===== config.mk =====
export PLATFORM = asap7
export DESIGN_NAME = detect_event_logger
export DESIGN_NICKNAME = d
export VERILOG_FILES = /design/src/rtl/detect_event_logger.sv
export SDC_FILE = /design/constraint.sdc
export NUM_CORES = 1
export LEC_CHECK = 0
export ABC_AREA = 1
export BUFFER_PORTS_ARGS = -buffer_cell BUFx2_ASAP7_75t_R
export CORE_MARGIN = 2
export CORE_UTILIZATION = 45
export CORNER = BC
export CTS_CLUSTER_SIZE = 16
export DETAILED_ROUTE_END_ITERATION = 6
export PLACE_DENSITY = 0.74
export SLEW_MARGIN = 30
export SYNTH_ARGS = -nofsm -noshare
export SYNTH_HDL_FRONTEND = slang
export SYNTH_SLANG_ARGS = --single-unit

===== constraint.sdc =====
# times in ps, capacitances in fF
create_clock -name clk -period 510 [get_ports clk]
set_clock_uncertainty 10 [all_clocks]
set_input_delay 76.5 -clock clk [delete_from_list [all_inputs] [get_ports clk]]
set_output_delay 76.5 -clock clk [all_outputs]
set_load 3 [all_outputs]

===== src/rtl/detect_event_logger.sv =====
// Timestamps each detector pulse into a small first-word-fall-through FIFO
// and keeps saturating event/drop counters plus a sticky overflow flag.
module detect_event_logger #(
    parameter int TS_W  = 16,
    parameter int DEPTH = 4,
    parameter int CNT_W = 8
) (
    input  logic                     clk,
    input  logic                     rst,
    input  logic                     det_in,
    output logic                     out_valid,
    input  logic                     out_ready,
    output logic [TS_W-1:0]          out_ts,
    output logic [$clog2(DEPTH):0]   fifo_level,
    output logic [CNT_W-1:0]         total_count,
    output logic [CNT_W-1:0]         drop_count,
    output logic                     overflow
);

    localparam int PW = $clog2(DEPTH);
    localparam int LW = PW + 1;

    logic [TS_W-1:0]  ts_q, ts_d;
    logic [TS_W-1:0]  mem_q [DEPTH];
    logic [PW-1:0]    rd_ptr_q, rd_ptr_d;
    logic [PW-1:0]    wr_ptr_q, wr_ptr_d;
    logic [LW-1:0]    level_q, level_d;
    logic [CNT_W-1:0] total_q, total_d;
    logic [CNT_W-1:0] drop_q, drop_d;
    logic             ovf_q, ovf_d;
    logic             pop_s, push_s, drop_s, full_s;

    // Handshake decode and next-state computation.
    always_comb begin
        full_s   = (level_q == LW'(DEPTH));
        pop_s    = (level_q != LW'(0)) && out_ready;
        // A pop in the same cycle frees a slot, so a full FIFO still accepts.
        push_s   = det_in && (!full_s || pop_s);
        drop_s   = det_in && full_s && !pop_s;

        ts_d     = ts_q + TS_W'(1);
        wr_ptr_d = push_s ? wr_ptr_q + PW'(1) : wr_ptr_q;
        rd_ptr_d = pop_s  ? rd_ptr_q + PW'(1) : rd_ptr_q;

        case ({push_s, pop_s})
            2'b10:   level_d = level_q + LW'(1);
            2'b01:   level_d = level_q - LW'(1);
            default: level_d = level_q;
        endcase

        if (det_in && (total_q != {CNT_W{1'b1}})) begin
            total_d = total_q + CNT_W'(1);
        end else begin
            total_d = total_q;
        end

        if (drop_s && (drop_q != {CNT_W{1'b1}})) begin
            drop_d = drop_q + CNT_W'(1);
        end else begin
            drop_d = drop_q;
        end

        ovf_d = ovf_q | drop_s;
    end

    // Control state, counters and pointers.
    always_ff @(posedge clk) begin
        if (rst) begin
            ts_q     <= '0;
            rd_ptr_q <= '0;
            wr_ptr_q <= '0;
            level_q  <= '0;
            total_q  <= '0;
            drop_q   <= '0;
            ovf_q    <= 1'b0;
        end else begin
            ts_q     <= ts_d;
            rd_ptr_q <= rd_ptr_d;
            wr_ptr_q <= wr_ptr_d;
            level_q  <= level_d;
            total_q  <= total_d;
            drop_q   <= drop_d;
            ovf_q    <= ovf_d;
        end
    end

    // Entry storage; contents are left as-is by reset.
    always_ff @(posedge clk) begin
        if (!rst && push_s) begin
            mem_q[wr_ptr_q] <= ts_q;
        end
    end

    assign out_valid   = (level_q != LW'(0));
    // Gated so an empty FIFO never exposes stale storage (zero after reset).
    assign out_ts      = out_valid ? mem_q[rd_ptr_q] : TS_W'(0);
    assign fifo_level  = level_q;
    assign total_count = total_q;
    assign drop_count  = drop_q;
    assign overflow    = ovf_q;

endmodule


=== Word level (Yosys, flattened, before mapping) ===
Memory sizes are Yosys's and may differ from the RTL's. A register that Yosys moved wholly into a read port is not among the register bits.
Index checks and enable logic that the tools add are counted.

* Register bits: 40
* RAM bits: 64
* Bits of input ports: 4
* Logic and storage cells: 40
* Memories: 1

{| class="wikitable"
|+ Memories
! memory !! words !! width !! read ports !! clocked after Yosys merged registers in !! write ports !! RTL line !! RTL
|-
| mem_q || 4 || 16 || 1 || 1 || 1 || 24 || <nowiki>logic [TS_W-1:0] mem_q [DEPTH];</nowiki>
|}

* $add $sub $neg: 7
* Equality and inequality tests: 5
* Multiplexer cells: 6
* Bitwise gates (word level): 1
* Reduce and logical (&&, ||, !) cells: 13

{| class="wikitable"
|+ Operators with widths
! kind !! count
|-
| 16-bit by 1-bit adder with 16-bit output (second input constant) || 1
|-
| 8-bit by 1-bit adder with 8-bit output (second input constant) || 2
|-
| 16-bit two-way mux || 1
|-
| 8-bit inequality test (second input constant) || 2
|-
| 1-bit logical AND || 7
|-
| 3-bit case mux with 2 select lines || 1
|-
| 2-bit by 1-bit adder with 2-bit output (second input constant) || 2
|-
| 2-bit two-way mux || 2
|-
| 3-bit by 1-bit adder with 3-bit output (second input constant) || 1
|-
| 3-bit equality test (second input constant) || 1
|-
| 1-bit zero test || 3
|-
| 3-bit nonzero test || 1
|-
| 3-bit by 1-bit subtractor with 3-bit output (second input constant) || 1
|-
| 2-bit by 1-bit equality test with 1-bit output (second input constant) || 1
|-
| 2-bit equality test (second input constant) || 1
|-
| 1-bit two-way mux || 2
|-
| 2-bit nonzero test || 1
|-
| 1-bit logical OR || 1
|-
| 1-bit OR || 1
|}

=== Logic depth before layout (Yosys ltp) ===
Gate-level depths: netlist (run 1).

* Word-level depth: 7
* Gate-level depth with buffers: 9
* Depth with buffers taken out: 8

=== Worst setup path after synthesis (run 1) ===
No wires, ideal clock.

* Path type: register to output
* From: reg level_q[0] (netlist: fifo_level[0])
* To: out out_ts[10]
* Arrival time: 158.9 ps
* Required time: 423.5 ps
* Setup slack: 264.6 ps
* Cell stages (with the launch flop): 5
* Path through: DFFHQNx1 -> NAND2x2 -> NOR2x1 -> BUFx2 -> AOI21x1

* Word-level cells in the longest chain between the ends: 2

{| class="wikitable"
|+ RTL lines
! element !! RTL line !! RTL
|-
| start: declaration || 27 || <nowiki>logic [LW-1:0] level_q, level_d;</nowiki>
|-
| start signal: assignment || 80 || <nowiki>level_q <= level_d;</nowiki>
|-
| 3-bit nonzero test || 94 || <nowiki>assign out_valid = (level_q != LW'(0));</nowiki>
|-
| 16-bit two-way mux || 96 || <nowiki>assign out_ts = out_valid ? mem_q[rd_ptr_q] : TS_W'(0);</nowiki>
|-
| end: declaration || 13 || <nowiki>output logic [TS_W-1:0] out_ts,</nowiki>
|}

No other way between the ends.

==> flow_summary.yaml, run 1 <==
clock_tree:
  clk_pin_slew_ps: 23
  htree_levels: 3
  cts_root_buf: "BUFx4"
  clk_latency_ps: 50
  clock_path_buffers: 2
  clkSinkCount: 106
  cts_resized: 0
  numCtsBuffers: 9
  postCtsHoldBufs: 0
  cts_setup_buffers: 0
  cts_tree: "built"
route:
  drtPass1Iterations: 4
  vias_per_cell: 7.13
  drt-initial-drc-count: 111
  via_count: 4939
  wire_per_inst_um: 2.02
  remaining_drc_errors: 0
  ant_nets: 0
  wirelength_um: 1400
synth:
  ys_seq_area_frac: 0.407
  syn-instance-count: 586
  synth_ff_type: "DFFHQNx1"
  syn-num-nets: 590
  async_flop_share: 0
  synth_area_leaders: "DFFHQNx1, AO21x1, OAI21x1, AOI21x1, NOR2x1"
  ys_seq_elements: 106
  yosys_warnings: 1
  avgSynthCellArea_um2: 0.129
  synth_cell_types: 26
  synth_common_cells: "AO21x1, DFFHQNx1, OAI21x1"
  synth_top_cell_by_area: "DFFHQNx1"
  syn_area_um2: 75.9
  synth.top_cell.area_share: 0.407
  synth_most_common_cell: "AO21x1"
die:
  floorplan.initialDensity: 0.463
  fp.coreArea_um2: 164
  fp.dieH_um: 17.0
  die_area_um2: 288
  io_pins: 41
  rows: 47
  chipWidth_um: 17.0
pwr:
  p_leak_uw: 0.0458
  ir_worst_vdd_mv: 2.58
  power_density_nw_per_um2: 9890
finish:
  n_fill_cell: 802
  finalNetCount: 599
  synthToLayoutAreaGrowth_pct: 5.94
  drive_gt1_frac: 0.170
  regArea_um2: 30.9
  multi_input_area_um2: 38.9
  antenna_cells: 0
sta:
  setup_violations: 0
  rsz0062_at_grt: "no"
  final-max-slew-violation-count: 0
  finalSetupTns_ps: 0
  min_period_ps: 389
  slew-limit-headroom: 0.403
  fmax_mhz: 2570
  finalHoldViolCount: 0
  worst_pin_slew_ps: 191
  whs_ps: 30.2
  fin_crit_sh: 0.763
place:
  dpl.hpwl_um: 988
  gp_congestion: 0.533
  port-buffer-count: 40
global_route:
  grt_pass1_wl_um: 2280
  grt_pass1_vias: 4776
  grt_usage: 0.0605
  gr-total-overflow: 0
  grt_max_degree: 35
critical_path:
  start_kind: "flop"
  crit_required_ps: 424
  r2r_start: "wr_ptr_q[1]"
  cp-end-kind: "output pin"
  path_class: "reg -> out"
  critPathArrivalTime_ps: 302
  path_max_fanout: 33
run_status:
  status: "completed"
min_path:
  hp-class: "reg -> reg"
  hp-start: "total_count[5]"
job:
  max_cap_viol_count: 0
logic make-up (layout without fill, tap and decap cells):
kind of cell,count (synthesis),after routing,share of synthesized area
compound gates,258,258,0.345
buf+inv,96,109,0.0796
simple gates,120,120,0.156
flops,106,106,0.407
xor+xnor,6,6,0.0127
layout make-up:
cell class | count | area share
Clock buffer | 12 | 0.0227
Clock inverter | 3 | 0.00635
Inverter | 52 | 0.0296
Multi-Input combinational cell | 384 | 0.484
Sequential cell | 106 | 0.385
Tap cell | 94 | 0.0341
Timing Repair Buffer | 42 | 0.0385
registers in the layout, summed over array words and instances (netlist names), named ones only:
signal / flops
ts_q: 16
overflow: 1
fifo_level: 3
drop_count: 8
mem_q: 64
wr_ptr_q: 2
total_count: 8
rd_ptr_q: 2
worst max-delay path, cell delays in order (launching register included):
cell	delay (ps)
DFFHQNx1	38
BUFx3	32
INVx1	79
AO21x1	37
AO21x1	18
AOI21x1	9
BUFx2	22
stage by stage:
stage / util / cells / instance area [um^2] / setup slack (ps) / total power (uW)
after floorplan: - / 586 / 75.9 / 265 / 579
after global placement: 0.477 / 678 / 78.0 / 177 / 596
after detailed placement: 0.477 / 678 / 78.0 / 175 / 600
after CTS: 0.491 / 693 / 80.4 / 127 / 798
after global routing: 0.491 / 693 / 80.4 / 111 / 816
final: 0.491 / 693 / 80.4 / 121 / 795
path summary, 6_finish.rpt:
kind	end	slack [ps]	cells after the start
worst max-delay path	out_ts[11]	121	6
worst min-delay path	total_count[5]	30	1
worst max register to register	wr_ptr_q[1]	257	4
worst min register to register	total_count[5]	30	1
power by group:
group,total (uW),internal [uW],switching (uW),leakage (uW)
Combinational,171,75.2,95.8,0.0272
Clock,209,99.7,109,0.00184
Sequential,415,387,27.8,0.0167
per-layer routing:
layer / vias up / routed length (um) / global-route usage
M5: 0 / 14 / 0.00863
M3: 214 / 668 / 0.119
M6: 0 / 0 / 0
M2: 2731 / 578 / 0.136
M7: - / 0 / 0
M1: 1975 / - / -
M4: 19 / 137 / 0.0300
layout by cell type (no fill, tap or decap), drive strengths merged, types with 6 or more instances in the layout:
master / instances
AND2: 13
AOI21: 40
INV: 54
NAND2: 40
AND3: 16
DFFHQN: 106
NOR2: 39
BUF: 54
AO21: 134
OAI21: 80
XOR2: 6
No activity file was read; power rests on OpenSTA's default activity.
==> run 2, diff against run 1 <==
- clock period: 510 -> 382 ps (I/O delays scaled with it)
==> run 2 against run 1 <==
Net effect:
- first-iteration DRC count fell by 12%
- highest routed layer unchanged
- final cell count did not move
- register-to-register slack got worse by 110 ps
- worst hold slack got worse by 13 ps
- sequential share of layout area rose by 0.25 points
- cell area fell by 0.65%
- critical path depth fell by 1
- largest cell class unchanged
- setup slack got worse by 76 ps
- die area did not move
- non-clock buffer count rose by 1
- wire length rose by 1.4%
- combinational power rose by 33%
==> flow_summary.yaml, run 2 (synthesis gave the netlist of run 1 again) <==
place:
  placedCellCount: 679
  pre_cts_ws_ps: 104
  dpl.hpwl_um: 978
  placed_area_um2: 78.1
  gp_congestion: 0.517
  port-buffer-count: 40
sta:
  finalWorstSetupSlack_ps: 44.6
  rsz0062_at_grt: "no"
  finalHoldViolCount: 0
  slew-limit-headroom: 0.457
  min_period_ps: 337
  setup_violations: 0
  worst_pin_slew_ps: 174
  finalSetupTns_ps: 0
  fmax_mhz: 2960
  fin_crit_sh: 0.883
  final-max-slew-violation-count: 0
die:
  chipWidth_um: 17.0
  die_area_um2: 288
  rows: 47
  fp.dieH_um: 17.0
  io_pins: 41
  floorplan.initialDensity: 0.463
  fp.coreArea_um2: 164
clock_tree:
  clkSinkCount: 106
  clk_latency_ps: 50
  postCtsHoldBufs: 0
  cts_setup_buffers: 0
  cts_resized: 0
  numCtsBuffers: 9
  htree_levels: 3
  clk_pin_slew_ps: 23
  clock_path_buffers: 2
  cts_root_buf: "BUFx4"
  cts_tree: "built"
global_route:
  grt_usage: 0.0608
  grt_pass1_vias: 4681
  grt_pass1_wl_um: 2290
  gr-total-overflow: 0
  grt_max_degree: 35
job:
  max_cap_viol_count: 0
route:
  drtPass1Iterations: 2
  wire_per_inst_um: 2.05
  via_count: 4939
  ant_nets: 0
  drt-initial-drc-count: 98
  wirelength_um: 1420
  remaining_drc_errors: 0
  vias_per_cell: 7.13
critical_path:
  critPathArrivalTime_ps: 270
  cp-end-kind: "output pin"
  path_max_fanout: 17
  path_class: "reg -> out"
  start_kind: "flop"
  crit_required_ps: 315
min_path:
  hp-class: "in -> reg"
finish:
  multi_input_area_um2: 38.9
  finalNetCount: 600
  synthToLayoutAreaGrowth_pct: 5.25
  antenna_cells: 0
  n_fill_cell: 792
  drive_gt1_frac: 0.170
  mostFrequentLayoutCells: "AO21x1, DFFHQNx1, OAI21x1"
  largest_register: "mem_q"
  fin_cells: 693
  regArea_um2: 30.9
  reg_top3: "mem_q: 64 flops, ts_q: 16 flops"
  stdcell_area_um2: 79.9
  largest_reg_flops: 64
  final_common_cell: "AO21x1"
pwr:
  power_density_nw_per_um2: 12600
  p_leak_uw: 0.0452
  ir_worst_vdd_mv: 3.11
run_status:
  status: "completed"
run 2: changes by cell type in the layout (fill, tap and decap cells not counted):
cell | before | now
BUFx12 | 2 | 1
BUFx3 | 2 | 3
INVx6 | 1 | 0
INVx5 | 0 | 1
BUFx2 | 40 | 41
BUFx24 | 1 | 0
run 2: routing by layer:
metal,vias to the layer above,GRT usage,routed length [um]
M7,-,0,0
M6,0,0,0
M5,0,0.00892,12
M4,22,0.0289,151
M3,237,0.122,697
M2,2704,0.134,556
M1,1976,-,-
run 2: cell type report:
class                           count  share of cell area
Inverter                           52              0.0298
Sequential cell                   106               0.387
Multi-Input combinational cell    384               0.487
Timing Repair Buffer               43              0.0398
Clock inverter                      3             0.00621
Clock buffer                       11              0.0153
Tap cell                           94              0.0343
run 2: worst paths after layout:
path / end / slack (ps) / start / cells after the start
worst max-delay path: out_ts[6] / 45 / flop / 5
worst min-delay path: total_count[7] / 17 / det_in / 3
worst max register to register: mem_q[2][5] / 151 / fifo_level[0] / 6
worst min register to register: total_count[3] / 30 / total_count[3] / 1
run 2: where the power goes:
part	leakage [uW]	total, uW	internal, uW	switching, uW
Clock	0.00118	226	83.9	142
Combinational	0.0273	228	101	127
Sequential	0.0167	554	517	36.7
Total	0.0452	1010	701	306
run 2: metrics by stage:
step	utilization	hold WS (ps)	power, uW
2_1_floorplan	-	28.0	773
3_3_place_gp	0.477	29.7	796
3_5_place_dp	0.477	29.6	801
4_1_cts	0.488	15.1	1010
5_1_grt	0.488	14.1	1030
6_report	0.488	16.8	1010
run 2: worst max-delay path, stage by stage, from the launching register on:
cell and delay, ps:
DFFHQNx1 79, INVx1 62, AO21x1 27, AO21x1 18
AOI21x1 8, BUFx2 22
==> run 3, diff against run 2 <==
- CORE_UTILIZATION: 45 -> 50
- PLACE_DENSITY: 0.74 -> 0.8
==> run 3 against run 2 <==
Net effect:
- global-route usage up 0.44 points
- die area fell by 7.7%
- setup slack improved by 1.2 ps
- first-iteration DRC count grew 36%
- maximum frequency is 0.37% higher
- combinational power hardly changed
- largest cell class unchanged
- largest power group unchanged
==> flow_summary.yaml, run 3 (synthesis gave the netlist of run 1 again) <==
run_status:
  status: "completed"
route:
  remaining_drc_errors: 0
  drtPass1Iterations: 3
  via_count: 4961
  wirelength_um: 1390
  m4WireLength_um: 154
  wl_m2_um: 537
  drt-initial-drc-count: 133
  wl_m3_um: 681
  vias_per_cell: 7.18
  ant_nets: 0
  wire_per_inst_um: 2.01
sta:
  setup_violations: 0
  worst_pin_slew_ps: 171
  finalSetupTns_ps: 0
  rsz0062_at_grt: "no"
  fmax_mhz: 2980
  finalHoldViolCount: 0
  slew-limit-headroom: 0.465
  finalWorstSetupSlack_ps: 45.9
  min_period_ps: 336
  fin_crit_sh: 0.880
  final-max-slew-violation-count: 0
finish:
  antenna_cells: 0
  n_fill_cell: 772
  finalNetCount: 600
  final_common_cell: "AO21x1"
  fin_cells: 691
  reg_top3: "mem_q: 64 flops, ts_q: 16 flops"
  synthToLayoutAreaGrowth_pct: 5.71
  largest_register: "mem_q"
  largest_reg_flops: 64
  final_util: 0.539
  drive_gt1_frac: 0.173
  mostFrequentLayoutCells: "AO21x1, DFFHQNx1, OAI21x1"
pwr:
  ir_worst_vdd_mv: 3.43
  power_density_nw_per_um2: 13000
  power.total_uw: 1040
  p_leak_uw: 0.0456
critical_path:
  cp-end-kind: "output pin"
  path_class: "reg -> out"
  crit_required_ps: 315
  start_kind: "flop"
  critPathArrivalTime_ps: 269
  r2r_start: "fifo_level[0]"
  path_max_fanout: 17
die:
  floorplan.initialDensity: 0.509
  fp.dieH_um: 16.3
  fp.coreArea_um2: 149
  chipWidth_um: 16.3
  die_area_um2: 266
  io_pins: 41
  rows: 45
clock_tree:
  clkSinkCount: 106
  clock_path_buffers: 2
  htree_levels: 3
  clk_latency_ps: 50
  postCtsHoldBufs: 0
  cts_root_buf: "BUFx4"
  cts_resized: 0
  cts_setup_buffers: 0
  cts_tree: "built"
  numCtsBuffers: 9
  clk_pin_slew_ps: 23
place:
  gp_congestion: 0.528
  pre_cts_ws_ps: 102
  placedCellCount: 675
  port-buffer-count: 40
  dpl.hpwl_um: 968
min_path:
  hp-start: "det_in"
  hp-class: "in -> reg"
global_route:
  grt_pass1_wl_um: 2290
  gr-total-overflow: 0
  grt_pass1_vias: 4705
  grt_usage: 0.0652
  grt_max_degree: 35
job:
  max_cap_viol_count: 0
run 3: changes by cell type in the layout (fill, tap and decap cells not counted):
cell    previous run  this run
INVx3              2         1
BUFx12             1         0
BUFx24             0         1
BUFx4f             0         2
INVx5              1         2
run 3: metrics by stage:
step	hold slack (ps)	area, um^2
global placement	29.5	78.0
floorplan	28.0	75.9
global route	13.5	80.2
CTS	14.2	80.2
detailed placement	29.6	78.0
finish	15.2	80.2
run 3: worst paths after layout:
| check | end | cells past startpoint | slack [ps] |
|---|---|---|---|
| hold / removal | total_count[7] | 3 | 15 |
| hold reg to reg | total_count[3] | 1 | 30 |
| setup / recovery | out_ts[10] | 5 | 46 |
| setup reg to reg | mem_q[2][8] | 6 | 151 |
run 3: layout make-up:
type / count / area, um^2 / share of cell area
multi-input cells: 384 / 38.9 / 0.485
flip-flops and latches: 106 / 30.9 / 0.385
repair buffers: 43 / 3.18 / 0.0396
well taps: 90 / 2.62 / 0.0327
inverters: 52 / 2.38 / 0.0296
clock buffers: 13 / 1.66 / 0.0207
clock inverters: 3 / 0.525 / 0.00654
run 3: critical path, stage by stage (launching register included):
cell and delay (ps):
DFFHQNx1 76, INVx1 60, AO21x1 27, AO21x1 18
AOI21x1 9, BUFx2 22
run 3: power breakdown:
group | switching [uW] | leakage, uW | internal [uW] | total [uW]
combinational | 128 | 0.0273 | 101 | 229
sequential | 36.4 | 0.0167 | 517 | 553
clock | 148 | 0.00162 | 114 | 262
run 3: layer usage:
metal / global-route usage / share of wire
M4: 0.0333 / 0.11
M5: 0.00978 / 0.011
M6: 0 / 0
M2: 0.146 / 0.39
M3: 0.127 / 0.49
M7: 0 / 0
